$ cat src/rtl/fib_pkg.sv
// Shared types and constants for the Fibonacci stream generator.
// Optional feature macro: FIB_SEED_EN (user-supplied seeds instead of 0/1).
package fib_pkg;

  typedef enum logic [1:0] {
    IDLE = 2'd0,
    RUN  = 2'd1,
    DONE = 2'd2
  } fib_state_e;

  // Seeds used when FIB_SEED_EN is not defined
  localparam int FIB_SEED0 = 0;
  localparam int FIB_SEED1 = 1;

endpackage

$ cat src/rtl/fib_stream_gen_if.sv
// Command + term-stream bundle for fib_stream_gen.
// slave = generator side, master = requester/consumer side.
// Optional feature macro: FIB_SEED_EN adds seed0/seed1.
interface fib_stream_gen_if #(
  parameter int W  = 8,
  parameter int CW = 8
);
  logic          start;
  logic          start_ready;
  logic [CW-1:0] n;
  logic          abort;
  logic          out_valid;
  logic          out_ready;
  logic [W-1:0]  out_data;
  logic [CW-1:0] out_idx;
  logic          ovf;
  logic          done;
`ifdef FIB_SEED_EN
  logic [W-1:0]  seed0;
  logic [W-1:0]  seed1;

  modport slave (
    input  start, n, abort, out_ready, seed0, seed1,
    output start_ready, out_valid, out_data, out_idx, ovf, done
  );
  modport master (
    output start, n, abort, out_ready, seed0, seed1,
    input  start_ready, out_valid, out_data, out_idx, ovf, done
  );
`else
  modport slave (
    input  start, n, abort, out_ready,
    output start_ready, out_valid, out_data, out_idx, ovf, done
  );
  modport master (
    output start, n, abort, out_ready,
    input  start_ready, out_valid, out_data, out_idx, ovf, done
  );
`endif
endinterface

$ cat src/rtl/fib_add_sat.sv
// W-bit adder with carry out; SAT=1 clamps the sum to all-ones on carry.
module fib_add_sat #(
  parameter int W   = 8,
  parameter int SAT = 0
) (
  input  logic [W-1:0] a,
  input  logic [W-1:0] b,
  output logic [W-1:0] sum,
  output logic         carry
);

  logic [W:0] full;

  assign full  = {1'b0, a} + {1'b0, b};
  assign carry = full[W];

  // Saturating or wrapping result selected at elaboration
  generate
    if (SAT != 0) begin : g_sat
      assign sum = carry ? {W{1'b1}} : full[W-1:0];
    end else begin : g_wrap
      assign sum = full[W-1:0];
    end
  endgenerate

endmodule

$ cat src/rtl/fib_stream_gen.sv
// Fibonacci term generator: accepts a count n, streams F(0)..F(n-1) with
// valid/ready, flags overflow, pulses done after the last term.
// Optional feature macro: FIB_SEED_EN (F(0)/F(1) taken from seed0/seed1).
module fib_stream_gen
  import fib_pkg::*;
#(
  parameter int W   = 8,
  parameter int CW  = 8,
  parameter int SAT = 0
) (
  input logic             clk,
  input logic             rst_n,
  fib_stream_gen_if.slave bus
);

  fib_state_e    state_q, state_d;
  logic [W-1:0]  a_q, a_d;       // term currently shown, F(k)
  logic [W-1:0]  b_q, b_d;       // next term, F(k+1)
  logic          bovf_q, bovf_d; // true value of b has exceeded W bits
  logic [CW-1:0] rem_q, rem_d;
  logic [W-1:0]  data_q, data_d;
  logic [CW-1:0] idx_q, idx_d;
  logic          ovf_q, ovf_d;

  logic [W-1:0]  f0, f1;
  logic [W-1:0]  sum;
  logic          carry;

`ifdef FIB_SEED_EN
  assign f0 = bus.seed0;
  assign f1 = bus.seed1;
`else
  assign f0 = W'(FIB_SEED0);
  assign f1 = W'(FIB_SEED1);
`endif

  fib_add_sat #(.W(W), .SAT(SAT)) u_add (
    .a    (a_q),
    .b    (b_q),
    .sum  (sum),
    .carry(carry)
  );

  // Next-state: command accept, term advance on handshake, abort, done
  always_comb begin
    state_d = state_q;
    a_d     = a_q;
    b_d     = b_q;
    bovf_d  = bovf_q;
    rem_d   = rem_q;
    data_d  = data_q;
    idx_d   = idx_q;
    ovf_d   = ovf_q;
    case (state_q)
      IDLE: begin
        if (bus.start) begin
          a_d     = f0;
          b_d     = f1;
          bovf_d  = 1'b0;
          rem_d   = bus.n;
          data_d  = f0;
          idx_d   = '0;
          ovf_d   = 1'b0;
          state_d = (bus.n != '0) ? RUN : DONE;
        end
      end
      RUN: begin
        if (bus.abort) begin
          state_d = IDLE;
        end else if (bus.out_ready) begin
          rem_d = rem_q - CW'(1);
          if (rem_q == CW'(1)) begin
            // last term consumed; outputs keep showing it
            state_d = DONE;
          end else begin
            data_d = b_q;
            a_d    = b_q;
            b_d    = sum;
            // ovf follows the shown term, so it lags the carry by one step
            ovf_d  = ovf_q | bovf_q;
            bovf_d = bovf_q | carry;
            idx_d  = idx_q + CW'(1);
          end
        end
      end
      DONE:    state_d = IDLE;
      default: state_d = IDLE;
    endcase
  end

  // State registers, asynchronously reset
  always_ff @(posedge clk or negedge rst_n) begin
    if (!rst_n) begin
      state_q <= IDLE;
      a_q     <= '0;
      b_q     <= W'(1);
      bovf_q  <= 1'b0;
      rem_q   <= '0;
      data_q  <= '0;
      idx_q   <= '0;
      ovf_q   <= 1'b0;
    end else begin
      state_q <= state_d;
      a_q     <= a_d;
      b_q     <= b_d;
      bovf_q  <= bovf_d;
      rem_q   <= rem_d;
      data_q  <= data_d;
      idx_q   <= idx_d;
      ovf_q   <= ovf_d;
    end
  end

  assign bus.start_ready = (state_q == IDLE);
  assign bus.out_valid   = (state_q == RUN);
  assign bus.done        = (state_q == DONE);
  assign bus.out_data    = data_q;
  assign bus.out_idx     = idx_q;
  assign bus.ovf         = ovf_q;

endmodule
$ cat src/flat_wrapper.sv
// flat-port wrapper written by rule: the top's interface ports become plain ports
module fib_stream_gen_flat import fib_pkg::*;
#(
  parameter int W   = 8,
  parameter int CW  = 8,
  parameter int SAT = 0
)
  (clk, rst_n, bus_start, bus_n, bus_abort, bus_out_ready, bus_start_ready, bus_out_valid, bus_out_data, bus_out_idx, bus_ovf, bus_done);
  fib_stream_gen_if #(.W(W), .CW(CW)) bus_i ();
  input logic clk;
  input logic rst_n;
  input wire logic [$bits(bus_i.start)-1:0] bus_start;
  input wire logic [$bits(bus_i.n)-1:0] bus_n;
  input wire logic [$bits(bus_i.abort)-1:0] bus_abort;
  input wire logic [$bits(bus_i.out_ready)-1:0] bus_out_ready;
  output wire logic [$bits(bus_i.start_ready)-1:0] bus_start_ready;
  output wire logic [$bits(bus_i.out_valid)-1:0] bus_out_valid;
  output wire logic [$bits(bus_i.out_data)-1:0] bus_out_data;
  output wire logic [$bits(bus_i.out_idx)-1:0] bus_out_idx;
  output wire logic [$bits(bus_i.ovf)-1:0] bus_ovf;
  output wire logic [$bits(bus_i.done)-1:0] bus_done;
  assign bus_i.start = bus_start;
  assign bus_i.n = bus_n;
  assign bus_i.abort = bus_abort;
  assign bus_i.out_ready = bus_out_ready;
  assign bus_start_ready = bus_i.start_ready;
  assign bus_out_valid = bus_i.out_valid;
  assign bus_out_data = bus_i.out_data;
  assign bus_out_idx = bus_i.out_idx;
  assign bus_ovf = bus_i.ovf;
  assign bus_done = bus_i.done;
  fib_stream_gen #(.W(W), .CW(CW), .SAT(SAT)) u_core (.clk(clk), .rst_n(rst_n), .bus(bus_i));
endmodule
$ cat config.mk
export PLATFORM = ihp-sg13g2
export DESIGN_NAME = fib_stream_gen_flat
export DESIGN_NICKNAME = d
export VERILOG_FILES = /design/src/rtl/fib_pkg.sv /design/src/rtl/fib_stream_gen_if.sv /design/src/rtl/fib_add_sat.sv /design/src/rtl/fib_stream_gen.sv /design/src/flat_wrapper.sv
export SDC_FILE = /design/constraint.sdc
export NUM_CORES = 1
export LEC_CHECK = 0
export ABC_CLOCK_PERIOD_IN_PS = 2400
export CORE_UTILIZATION = 45
export DETAILED_ROUTE_END_ITERATION = 16
export DONT_BUFFER_PORTS = 1
export GPL_ROUTABILITY_DRIVEN = 0
export PLACE_DENSITY_LB_ADDON = 0.25
export SETUP_SLACK_MARGIN = 0.02
export SKIP_LAST_GASP = 1
export SLEW_MARGIN = 25
export SYNTH_ARGS = -nofsm -noshare
export SYNTH_HDL_FRONTEND = slang
export SYNTH_SLANG_ARGS = --single-unit
$ cat constraint.sdc
create_clock -name clk -period 2.4 [get_ports clk]
set_input_delay 0.24 -clock clk [delete_from_list [all_inputs] [get_ports clk]]
set_output_delay 0.24 -clock clk [all_outputs]
set_load 0.1 [all_outputs]
**Word-level counts from Yosys, hierarchy flattened**

Index checks and enable logic that the tools add are counted.
W data, S select, Z words.

- Bitwise logic cells: 2
- Add/sub/neg operators: 3
- Muxes and demuxes: 33
- Equal/unequal tests: 9
- Reduce and logical (&&, ||, !) cells: 6

Operator list:

| operator | count |
|---|---|
| $mux W8 | 14 |
| $pmux W8 S2 | 4 |
| $mux W2 | 5 |
| $add A8 B8 Y9 | 1 |
| $add A8 B1 Y8 const B | 1 |
| $eq A8 B1 Y1 const B | 1 |
| $ne A2 B2 Y1 const B | 4 |
| $reduce_bool A8 Y1 | 1 |
| $sub A8 B1 Y8 const B | 1 |
| $mux W1 | 7 |
| $reduce_and A5 Y1 | 1 |
| $pmux W1 S2 | 2 |
| $pmux W2 S2 | 1 |
| $reduce_and A4 Y1 | 1 |
| $ne A3 B2 Y1 const B | 1 |
| $ne A3 B3 Y1 const B | 1 |
| $reduce_and A3 Y1 | 1 |
| $eq A2 B1 Y1 const B | 1 |
| $eq A2 B2 Y1 const B | 1 |
| $logic_not A2 Y1 | 1 |
| $or A1 B1 Y1 | 2 |
| $reduce_bool A2 Y1 | 1 |

- Register bits after elaboration: 36
- Output and inout bits: 20

**Logic depth before layout (Yosys ltp)**

Gate-level depths: netlist of run 1.

- Word-level depth: 6
- Depth in mapped cells: 8
- Mapped depth without buffers: 7

**Modules after synthesis**

From an unflattened synthesis of run 1, not the netlist that was laid out.

- Cells, all modules: 255
- Area total of the unflattened synthesis: 4118.5 um^2

By module, submodules not included:

| module | cells each | instances | seq. area each (um^2) | area an instance (um^2) |
|---|---|---|---|---|
| fib_stream_gen | 190 | 1 | 1763.6 | 3441.9 |
| fib_add_sat | 65 | 1 | 0.0 | 676.7 |

**Worst setup path after synthesis of run 1**

Ideal clock, no wire load.

- Path kind: flip-flop to flip-flop
- From: register u_core.state_q[1]
- To: register u_core.data_q[6], in the netlist u_core.bus.out_data[6]
- Clock period less this slack: 1.632 ns
- Setup slack: 0.768 ns
- Data arrival time: 1.511 ns
- Stages on the path, launching flop included: 8
- Setup time: 0.121 ns
- Path buffers: 2
- Path through: dfrbpq_1 > nor2_1 > and2_1 > buf_1 > nor2_2 > buf_2 > a22oi_1 > inv_1

- Cells in the longest elaborated chain, start to end: 3
- Elaborated cells on any way between the ends: 9

Ends and longest elaborated chain:

| item | RTL line | source |
|---|---|---|
| start, declared | fib_stream_gen.sv:16 | `fib_state_e state_q, state_d;` |
| start signal, assigned | fib_stream_gen.sv:103 | `state_q <= state_d;` |
| $logic_not A2 Y1 * | n/a |  |
| named net bus_start_ready | flat_wrapper.sv:16 | `output wire logic [$bits(bus_i.start_ready)-1:0] bus_start_ready;` |
| $ne A2 B2 Y1 (no source line) or $reduce_bool A2 Y1 (tied branches) | n/a |  |
| $reduce_and A5 Y1 (no source line) | n/a |  |
| end signal, assigned | fib_stream_gen.sv:108 | `data_q <= data_d;` |
| end, declared | fib_stream_gen.sv:21 | `logic [W-1:0] data_q, data_d;` |

Mark *: on every way through the listed nets, which the timed path passes. The rest lies on a longest branch.
A chain may end at the register's enable or synchronous reset.

**Worst setup path after layout of run 1**

- From: register u_core.b_q[0]
- To: register u_core.b_q[7]

- Cells in the longest elaborated chain, start to end: 5

Ends and longest elaborated chain:

| item | RTL line | source |
|---|---|---|
| start, declared | fib_stream_gen.sv:18 | `logic [W-1:0] b_q, b_d;` |
| start signal, assigned | fib_stream_gen.sv:96 | `b_q <= W'(1);` |
| start signal, assigned | fib_stream_gen.sv:105 | `b_q <= b_d;` |
| $add A8 B8 Y9 | fib_add_sat.sv:14 | `assign full = {1'b0, a} + {1'b0, b};` |
| $mux W8 | fib_stream_gen.sv:72 | `if (rem_q == CW'(1)) begin` |
| $mux W8 | fib_stream_gen.sv:70 | `end else if (bus.out_ready) begin` |
| $mux W8 | fib_stream_gen.sv:68 | `if (bus.abort) begin` |
| $pmux W8 S2 | fib_stream_gen.sv:54 | `case (state_q)` |

No other way between the ends. The select of a mux whose other input is x is not followed.

==> metrics.md, run 1 <==
| Metric | Value |
|---|---|
| Status | complete, no violations |
| Commonest cells in the netlist | dfrbpq_1, o21ai_1, nand2_1 |
| GR Util All Layers | about 6.4% |
| Dpl hpwl | 5340 um |
| Main area contributors after synthesis | dfrbpq_1, o21ai_1, nand2_1 |
| Clk_skew | 4.89 ps |
| Pins over their fanout limit | 0 |
| Fmax | 618 MHz |
| Final Hold Fails | 0 |
| Cell Pwr Density | 345 nW/um2 |
| Worst Path Max Fanout | 8 |
| Post-cts resize count | 0 |
| Drt first pass iters | 5 |
| Fin crit share | 67.5% |
| Total grt overflow | 0 |
| Starting Density | 46.8% |
| # nets final | 309 |
| Via Count | 1891 |
| Clock network fraction of total power | 19.5% |
| Longest Clk Path Bufs | 2 |
| Main flop type after synthesis | dfrbpq_1 |
| Clk sinks | 36 |
| CP arrival | 1710 ps |
| Synth cell types | 30 |
| Core area | 8490 um2 |
| Mapped Cells | 276 |
| Avg Vias per Cell | 6.35 |
| Root buf cell | buf_4 |
| Minimum clock period | 1620 ps |
| Horiz. Die Dim | approximately 130 um |
| Drt drc | 0 |
| Initial antenna violation count | 0 |
| Synth Area per Inst | 14.4 um2 |
| Routed wire length | 7050 um |
| Max rail drop VDD | 0.00165 V |
| Multi-input gate area | 2010 um2 |
| Mapped Area | 3980 um2 |
| Synth warnings | 1 |
| Delay-heaviest family, CP | compound AO/OA/AOI/OAI gates |
| H-Tree Depth | 3 |
| CP peak stage delay | 330 ps |
| Post-synthesis sequential area ratio | 44.4% |
| # port buffers | 0 |
| Crit end category | register |
| Critical path depth in cells | 7 |
| Proportion of power drawn by flip-flops and latches | 65.0% |
| RSZ-0062 raised after global routing | no |
| Core Rows | 24 |
| Setup crit start kind | register |
| Crit path top cell by count | o21ai_1 |
| R2R cell count | 7 |
| Die area | around 17000 um2 |
| CP max-delay cell | o21ai_1 |
| ANT nets after route | 0 |
| Sw frac | 23.4% |
| Share of cells above drive strength 1 | 5.03% |
| Crit-path cells | nand2b_2, o21ai_1, a21oi_2, o21ai_1, a221oi_1, xor2_1, o21ai_1 |
| Die Span Y | 129 um |
| CTS tree | built |
| CTS clock-pin slew for the worst setup and hold paths | 40 ps |
| FF+latch area | 1760 um2 |
| Biggest area consumer among synthesized cells | dfrbpq_1 |
| NetSw | approximately 340 uW |
| Comb pwr share | 15.5% |
| Internal power | about 1.1 mW |
| Most common cell in the netlist | dfrbpq_1 |
| Slew at the pin closest to its max-slew limit | 541 ps |
| DR WL/cell | 23.7 um |
| Number of global-route vias before repair | 1940 |
| Iteration-0 DRC Markers | 114 |
| Max Transition Viols Final | 0 |
| Finish-stage setup viols | 0 |
| Setup bufs post-CTS | 0 |
| Clock Latency Late Sink | 220 ps |
| Slew margin rel. | between 70% and 80% |
| FF+latch count, synth | 36 |
| Max-Cap Viols | 0 |
| Crit path kind | reg2reg |
| Inst Count DP | 285 |
| Largest net degree at the start of global routing | 37 |
| # fillers | 513 |
| I/O pin count | 33 |
| Top cell type's share of synthesized area | 44.4% |
| CP required | 2490 ps |
| Area Growth Syn to Fin | 5.07% |
| CP bufs+invs | 0 |
| Antenna cells | 0 |
| # hold bufs at CTS | 0 |
| Setup TNS | 0 ps |
| Pleak | 283 nW |
| Tapcells | 0 |
| Syn Nets | 289 |
| Total chip power | 1.44 mW |
| Global-route wire length before repair | 11900 um |
| Min-delay worst type | in2async |
| Num CTS Buffers | 9 |
| Non-filler cells, final | 298 |
-- placed cells by master, fill, tap and decap left out, types with 11 or more instances in the layout --
cell / synthesis / routed
a21oi_1: 18 / 18
a22oi_1: 13 / 13
and2_1: 11 / 11
buf_1: 6 / 21
dfrbpq_1: 36 / 36
inv_1: 18 / 22
nand2_1: 28 / 28
nand2b_1: 12 / 12
nor2_1: 25 / 25
o21ai_1: 32 / 32
-- final timing paths --
| kind | start | end | slack, ps |
|---|---|---|---|
| max in group asynchronous | rst_n | u_core.bus.out_data[2] | 2250 |
| worst min register to register | u_core.bus.out_data[5] | u_core.bus.out_data[5] | 300 |
| worst min-delay path | rst_n | u_core.rem_q[4] | 110 |
| worst max register to register | u_core.b_q[0] | u_core.b_q[7] | 780 |
| worst max-delay path | u_core.b_q[0] | u_core.b_q[7] | 780 |
| min in group clk | bus_n[7] | u_core.rem_q[7] | 120 |
-- power by group through the flow --
stage | sequential (mW) | combinational [mW] | clock, mW
after global routing | 0.942 | 0.251 | 0.313
final | 0.936 | 0.223 | 0.281
after floorplan | 0.977 | 0.144 | 0
after global placement | 0.945 | 0.222 | 0
after detailed placement | 0.946 | 0.224 | 0
after CTS | 0.935 | 0.225 | 0.289
-- per-layer routing --
layer | vias up | routed length (um) | track usage (%) | part of all wire, %
Metal1 | 1030 | - | - | -
Metal3 | 18 | 3200 | 10.8 | 45
Metal5 | - | 5 | 0 | 0.071
Metal4 | 2 | 62 | 0 | 0.88
Metal2 | 841 | 3790 | 15.3 | 54
-- flip-flops by register name, summed over array words and instances, names as in the netlist --
signal / flops
u_core.bus.ovf: 1
u_core.state_q: 2
u_core.bovf_q: 1
u_core.rem_q: 8
u_core.bus.out_data: 8
u_core.bus.out_idx: 8
u_core.b_q: 8
-- layout make-up --
cell class                      instances  area share (%)
Inverter                               18            2.35
Clock buffer                            9            3.13
Sequential cell                        36            42.2
Multi-Input combinational cell        210            48.1
Clock inverter                          4           0.521
Timing Repair Buffer                   21            3.65
-- cell families after synthesis --
group,count (synthesis),synth area share [%]
buffers and inverters,30,5.07
DFF,36,44.4
and+or+nand+nor,124,27.6
xor gates and xnor gates,8,2.92
AOI/OAI and AO/OA,78,20.1
-- stage by stage --
stage | util [%] | hold WS (ps) | cell area, um2 | setup WS (ps)
after floorplan | - | 268 | 3980 | 768
after CTS | 49.2 | 112 | 4180 | 801
after global placement | 47.4 | 288 | 4020 | 852
after global routing | 49.2 | 87.8 | 4180 | 603
final | 49.2 | 114 | 4180 | 781
after detailed placement | 47.4 | 291 | 4020 | 829
Note: power is estimated with default switching activity, not from simulation.
==> inputs of run 2 (changes only) <==
ABC_AREA = 1   (was default)
ABC_CLOCK_PERIOD_IN_PS = 1330   (was 2400)
clock period = 1.33 ns   (was 2.4 ns; I/O delays follow)
==> run 2 against run 1 <==
  * The flow now finishes with violations (max-fanout violations)
  * Routed wire length decreased by 15%
  * Non-clock buffer count rose by 24
  * Sequential power up 100%
  * Total power grew to 2.5 times the previous value
  * Critical endpoint is now u_core.bovf_q
==> metrics.md, run 2 <==
| Metric | Value |
|---|---|
| Status | complete, but fails checks (was complete, no violations) |
| Failing checks | max-fanout violations |
| Slew at the pin closest to its max-slew limit | 552 ps (was 541 ps) |
| Root buf cell | buf_4 (unchanged) |
| CTS tree | built (unchanged) |
| Minimum clock period | 1220 ps (was 1620 ps) |
| Total grt overflow | 0 (unchanged) |
| Commonest non-fill, non-tap cell in the layout | buf_1 (was dfrbpq_1) |
| Comb pwr share | 32.5% (was 15.5%) |
| Clock network fraction of total power | 15.0% (was 19.5%) |
| NetSw | 1.22 mW (was 336 uW) |
| Number of global-route vias before repair | 1599 (was 1940) |
| Drt drc | 0 (unchanged) |
| Horiz. Die Dim | 123 um (was 129 um) |
| Finish-stage setup viols | 0 (unchanged) |
| CP required | 1450 ps (was 2490 ps) |
| Clk sinks | 36 (unchanged) |
| # nets final | 299 (was 309) |
| Post-synthesis sequential area ratio | 50.9% (was 44.4%) |
| Tapcells | 0 (unchanged) |
| Iteration-0 DRC Markers | 70 (was 114) |
| Synth Area per Inst | 14.8 um2 (was 14.4 um2) |
| Drt first pass iters | 4 (was 5) |
| Share of cells above drive strength 1 | 15.1% (was 5.03%) |
| Internal power | 2.41 mW (was 1.10 mW) |
| Main area contributors after synthesis | dfrbpq_1, o21ai_1, nand2_1 (unchanged) |
| Crit end category | register (unchanged) |
| Crit path kind | reg2reg (unchanged) |
| H-Tree Depth | 3 (unchanged) |
| Setup crit start kind | register (unchanged) |
| Flop-to-flop setup slack | 110 ps (was 780 ps) |
| Final Hold Fails | 0 (unchanged) |
| Biggest area consumer among synthesized cells | dfrbpq_1 (unchanged) |
| Delay-heaviest family, CP | simple AND/OR/NAND/NOR gates (was compound AO/OA/AOI/OAI gates) |
| Crit-path cells | inv_4, nand2_2, o21ai_1, nand2_1, nand2_2, nand2_2, nand2_2, nand2_2, nand2_1, nand2_2, nand2_2, nand2_2, nand2_1, nand2_2, nand2_1, nand2_1, nand2_1 (was nand2b_2, o21ai_1, a21oi_2, o21ai_1, a221oi_1, xor2_1, o21ai_1) |
| Sw frac | 33.6% (was 23.4%) |
| Longest Clk Path Bufs | 2 (unchanged) |
| Routed wire length | 5980 um (was 7050 um) |
| Most common cell in the netlist | nand2_1 (was dfrbpq_1) |
| GR Util All Layers | 5.67% (was 6.40%) |
| Core Rows | 22 (was 24) |
| Area Growth Syn to Fin | 15.8% (was 5.07%) |
| Pins over their fanout limit | 2 (was 0) |
| # port buffers | 0 (unchanged) |
| Max Transition Viols Final | 0 (unchanged) |
| CP bufs+invs | 1 (was 0) |
| Commonest cells in the netlist | nand2_1, o21ai_1, dfrbpq_1 (was dfrbpq_1, o21ai_1, nand2_1) |
| Die area | 15100 um2 (was 16600 um2) |
| Dpl hpwl | 4340 um (was 5340 um) |
| Initial antenna violation count | 0 (unchanged) |
| FF+latch count, synth | 36 (unchanged) |
| Pleak | 219 nW (was 283 nW) |
| CTS clock-pin slew for the worst setup and hold paths | 40 ps (about the same) |
| Clk_skew | 5.71 ps (was 4.89 ps) |
| CP arrival | 1340 ps (was 1710 ps) |
| Main flop type after synthesis | dfrbpq_1 (unchanged) |
| Total chip power | 3.63 mW (was 1.44 mW) |
| Num CTS Buffers | 9 (unchanged) |
| Slew margin rel. | 78.0% (was 78.4%) |
| Commonest cells after routing, fill and taps aside | buf_1, o21ai_1, nand2_1 (was dfrbpq_1, o21ai_1, nand2_1) |
| Mapped Cells | 234 (was 276) |
| DR WL/cell | 20.6 um (was 23.7 um) |
| Core area | 7260 um2 (was 8490 um2) |
| Largest net degree at the start of global routing | 35 (was 37) |
| Top cell type's share of synthesized area | 50.9% (was 44.4%) |
| Max-Cap Viols | 0 (unchanged) |
| Antenna cells | 0 (unchanged) |
| Proportion of power drawn by flip-flops and latches | 52.5% (was 65.0%) |
| Worst Path Max Fanout | 3 (was 8) |
| Avg Vias per Cell | 5.56 (was 6.35) |
| I/O pin count | 33 (unchanged) |
| Synth warnings | 1 (unchanged) |
| Cell Pwr Density | 905 nW/um2 (was 345 nW/um2) |
| Crit path top cell by count | nand2_2 (was o21ai_1) |
| CP max-delay cell | dfrbpq_2 (was o21ai_1) |
| Mapped Area | 3460 um2 (was 3980 um2) |
| Syn Nets | 247 (was 289) |
| Fin crit share | 91.6% (was 67.5%) |
| ANT nets after route | 0 (unchanged) |
| Max rail drop VDD | 0.00661 V (was 0.00165 V) |
| Via Count | 1618 (was 1891) |
| Global-route wire length before repair | 9490 um (was 11900 um) |
| Starting Density | 47.7% (was 46.8%) |
| RSZ-0062 raised after global routing | yes (was no) |
| CP peak stage delay | 190 ps (was 330 ps) |
| Synth cell types | 28 (was 30) |
| Fin util | 55.2% (was 49.2%) |
| Fmax | 821 MHz (was 618 MHz) |
| Min-delay worst type | in2reg (was in2async) |
| Die Span Y | 123 um (was 129 um) |
| Clock Latency Late Sink | 230 ps (was 220 ps) |
[run 2: cell count changes after synthesis, sizes merged, moves of 6 or more]
cell	previous run	this run
nand2b	13	3
a221oi	6	0
o21ai	32	41
a21o	8	2
a22oi	13	1
and2	11	1
inv	18	34
or2	8	1
nand2	28	43
nor3	9	2
buf	12	4
[run 2: logic make-up after synthesis]
logic type	Yosys count	synth area share, %
flip-flops	36	50.9
AO/OA/AOI/OAI	58	15.8
buffers and inverters	38	7.34
XOR/XNOR	8	3.35
AND/OR/NAND/NOR	94	22.6
[run 2: stage by stage]
| stage | instances | setup slack (ps) | setup TNS (ps) | instance area (um2) | hold WS, ps |
|---|---|---|---|---|---|
| 2_1_floorplan | 234 | -258 | -5390 | 3480 | 230 |
| 3_3_place_gp | 265 | 47.8 | 0 | 3700 | 244 |
| 3_5_place_dp | 265 | 30.6 | 0 | 3700 | 244 |
| 4_1_cts | 282 | 20.1 | 0 | 3890 | 1.29 |
| 5_1_grt | 291 | -12.8 | -12.8 | 4010 | 4.10 |
| 6_report | 291 | 112 | 0 | 4010 | 37.1 |
[run 2: worst register-to-register path, delay by kind of cell, from the launching register on]
family                 cells  stage delay (ps)
flip-flops                 1              190
AND/OR/NAND/NOR           15              780
buffers and inverters      1               30
AO/OA/AOI/OAI              1              110
[run 2: final timing paths]
kind / start / endpoint / cells past startpoint
worst max-delay path: u_core.b_q[0] / u_core.bovf_q / 17
worst min-delay path: bus_n[7] / u_core.rem_q[7] / 2
worst max register to register: u_core.b_q[0] / u_core.bovf_q / 17
worst min register to register: u_core.bus.ovf / u_core.bus.ovf / 2
max in group asynchronous: rst_n / u_core.b_q[6] / 1
min in group asynchronous: rst_n / u_core.rem_q[7] / 1
[run 2: layer usage]
layer | share of wire, % | routed length, um | vias up | GRT usage, %
Metal5 | 0 | 0 | - | 0
Metal4 | 1.8 | 109 | 0 | 0
Metal1 | - | - | 895 | -
Metal2 | 56 | 3330 | 703 | 14.6
Metal3 | 42 | 2540 | 20 | 8.78
[run 2: repair_timing]
| item | 4_1_cts | 5_1_grt |
|---|---|---|
| hold endpoints to repair | 3 | 14 |
| pin swaps | 1 | 7 |
| endpoints found under the setup margin | 1 | 23 |
| gates resized for setup | 0 | 12 |
| hold buffers | 1 | 2 |
| setup buffers | 0 | 7 |
[run 2: area by class of cell]
cell class              instances  area [um2]
fillers                       425        3260
flip-flops and latches         36        1770
multi-input cells             160        1480
repair buffers                 45         374
inverters                      34         209
clock buffers                  12         152
clock inverters                 4        21.8
[run 2: power groups by stage]
stage                     clock network, mW  registers [mW]  logic (mW)
after global placement                    0            1.91        1.13
final                                 0.546            1.91        1.18
after CTS                             0.567            1.90        1.14
after detailed placement                  0            1.92        1.14
after floorplan                           0            2.13       0.670
after global routing                  0.615            1.92        1.29
==> inputs of run 3 (changes only) <==
CELL_PAD_IN_SITES_DETAIL_PLACEMENT = 2   (was default)
CELL_PAD_IN_SITES_GLOBAL_PLACEMENT = 2   (was default)
CORE_UTILIZATION = 36   (was 45)
==> run 3 against run 2 <==
  * Clock power is essentially flat
  * The flow now finishes without violations
  * Die area up 18%
  * Critical path type unchanged
  * Via count up 9.1%
  * Clock-buffer cell count fell by 1
  * Routed wire length increased by 33%
==> metrics.md, run 3 (same netlist as run 2, synthesis figures left out) <==
| Metric | Value |
|---|---|
| ANT nets after route | 0 (unchanged) |
| Crit end category | register (unchanged) |
| Routed wire length | 7950 um (was 5980 um) |
| Pleak | 325 nW (was 219 nW) |
| Global-route wire length before repair | 12800 um (was 9490 um) |
| Initial antenna violation count | 0 (unchanged) |
| Largest net degree at the start of global routing | 37 (was 35) |
| DR WL/cell | 26.3 um (was 20.6 um) |
| Minimum clock period | 1310 ps (was 1220 ps) |
| CP required | 1430 ps (was 1450 ps) |
| Longest Clk Path Bufs | 2 (unchanged) |
| Commonest cells after routing, fill and taps aside | buf_1, o21ai_1, inv_1, dfrbpq_1, nand2_1 (was buf_1, o21ai_1, nand2_1) |
| # nets final | 312 (was 299) |
| CP arrival | 1410 ps (was 1340 ps) |
| Finish-stage setup viols | 0 (unchanged) |
| GR Util All Layers | 6.61% (was 5.67%) |
| Cell Pwr Density | 903 nW/um2 (was 905 nW/um2) |
| Drt first pass iters | 4 (unchanged) |
| Non-filler cells, final | 303 (was 291) |
| Horiz. Die Dim | 133 um (was 123 um) |
| Die area | 17700 um2 (was 15100 um2) |
| Metal3 routed WL | 3400 um (was 2540 um) |
| Worst Path Max Fanout | 3 (unchanged) |
| Area Growth Syn to Fin | 21.3% (was 15.8%) |
| # port buffers | 0 (unchanged) |
| Top Usage Layer GRT | Metal2 (unchanged) |
| Clk_skew | 8.16 ps (was 5.71 ps) |
| Pins over their fanout limit | 0 (was 2) |
| Inst Count DP | 265 (unchanged) |
| Total chip power | 3.79 mW (was 3.63 mW) |
| Max-Cap Viols | 0 (unchanged) |
| Setup TNS | 0 ps (unchanged) |
| Number of global-route vias before repair | 1966 (was 1599) |
| Status | complete, no violations (was complete, but fails checks) |
| Commonest non-fill, non-tap cell in the layout | buf_1 (unchanged) |
| Slew at the pin closest to its max-slew limit | 468 ps (was 552 ps) |
| GR Layer Usage Metal4 | 0% (unchanged) |
| Die Span Y | 133 um (was 123 um) |
| Crit path kind | reg2reg (unchanged) |
| Core area | 9210 um2 (was 7260 um2) |
| Fin util | 45.6% (was 55.2%) |
| Max rail drop VDD | 0.0112 V (was 0.00661 V) |
| Clock Latency Late Sink | 230 ps (about the same) |
| RSZ-0062 raised after global routing | yes (unchanged) |
| WL Metal2 | 4530 um (was 3330 um) |
| H-Tree Depth | 3 (unchanged) |
| Fin crit share | 98.6% (was 91.6%) |
| Hold_ws | 4.03 ps (was 37.1 ps) |
| CTS tree | built (unchanged) |
| Share of cells above drive strength 1 | 20.1% (was 15.1%) |
| Max Transition Viols Final | 0 (unchanged) |
| Clk sinks | 36 (unchanged) |
| Iteration-0 DRC Markers | 85 (was 70) |
| DR WL Metal4 | 23 um (was 109 um) |
| Core Rows | 25 (was 22) |
| Global-route Metal2 utilization | 17.7% (was 14.6%) |
| CTS clock-pin slew for the worst setup and hold paths | 50 ps (was 40 ps) |
| Fmax | 763 MHz (was 821 MHz) |
| Starting Density | 37.6% (was 47.7%) |
| Total grt overflow | 0 (unchanged) |
| Metal3 usage | 9.70% (was 8.78%) |
| Root buf cell | buf_4 (unchanged) |
| Slew margin rel. | 81.3% (was 78.0%) |
| Drt drc | 0 (unchanged) |
| Avg Vias per Cell | 5.83 (was 5.56) |
| Antenna cells | 0 (unchanged) |
| Min-delay worst type | in2async (was in2reg) |
| Final Hold Fails | 0 (unchanged) |
| I/O pin count | 33 (unchanged) |
| Setup crit start kind | register (unchanged) |
| Dpl hpwl | 5550 um (was 4340 um) |
| Tapcells | 0 (unchanged) |
| Num CTS Buffers | 9 (unchanged) |
| Via Count | 1765 (was 1618) |
run 3: cell types whose count changed in the layout (fill, tap and decap cells not counted), sizes merged:
| cell | change |
|---|---|
| buf | +14 |
| dlygate4sd3 | -2 |
run 3: per-layer routing:
metal   share of wire (%)  vias to the layer above
Metal1                  -                      925
Metal2                 57                      835
Metal3                 43                        5
Metal4               0.29                        0
Metal5                  0                        -
run 3: metrics by stage:
stage	setup slack, ps	cell area (um2)
2_1_floorplan	-258	3480
3_3_place_gp	-25.5	3700
3_5_place_dp	-63.9	3700
4_1_cts	-15.6	3980
5_1_grt	-63.9	4200
6_report	18.7	4200
run 3: final cells by class:
class / count / area (um2)
multi-input cells: 160 / 1520
clock inverters: 4 / 21.8
repair buffers: 58 / 530
clock buffers: 11 / 145
flip-flops and latches: 36 / 1770
fillers: 632 / 5010
inverters: 34 / 216
run 3: critical path: stages (launching register included):
cell      delay (ps)
dfrbpq_2         200
inv_4             30
nand2_2           40
o21ai_1          140
nand2_2          130
nand2_2           60
nand2_2           60
nand2_2           40
nand2_2           60
nand2_2           40
nand2_2           50
nand2_2           50
buf_1             80
a21oi_2           50
o21ai_1           60
o21ai_1           90
run 3: path summary, 6_finish.rpt:
| kind | from | end | slack, ps | depth (start not counted) |
|---|---|---|---|---|
| min in group clk | bus_n[7] | u_core.rem_q[7] | 40 | 2 |
| worst min-delay path | rst_n | u_core.bus.out_idx[0] | 4 | 0 |
| worst min register to register | u_core.bus.out_idx[7] | u_core.bus.out_idx[7] | 300 | 2 |
| worst max-delay path | u_core.b_q[0] | u_core.b_q[6] | 20 | 15 |
| max in group asynchronous | rst_n | u_core.bus.out_idx[3] | 740 | 1 |
| worst max register to register | u_core.b_q[0] | u_core.b_q[6] | 20 | 15 |
run 3: what timing repair did:
action                                 in CTS  in global routing
endpoints found under the hold margin       0                  7
hold buffers                                0                  1
setup endpoints to repair                   8                 26
gates resized for setup                     8                 26
pin swaps                                   2                  9
setup buffers                              11                 14
run 3: power breakdown:
group          switching (mW)  total, mW  internal, mW
logic                   0.934       1.35         0.414
registers               0.102       1.90          1.80
clock network           0.271      0.545         0.274
total                    1.31       3.79          2.49
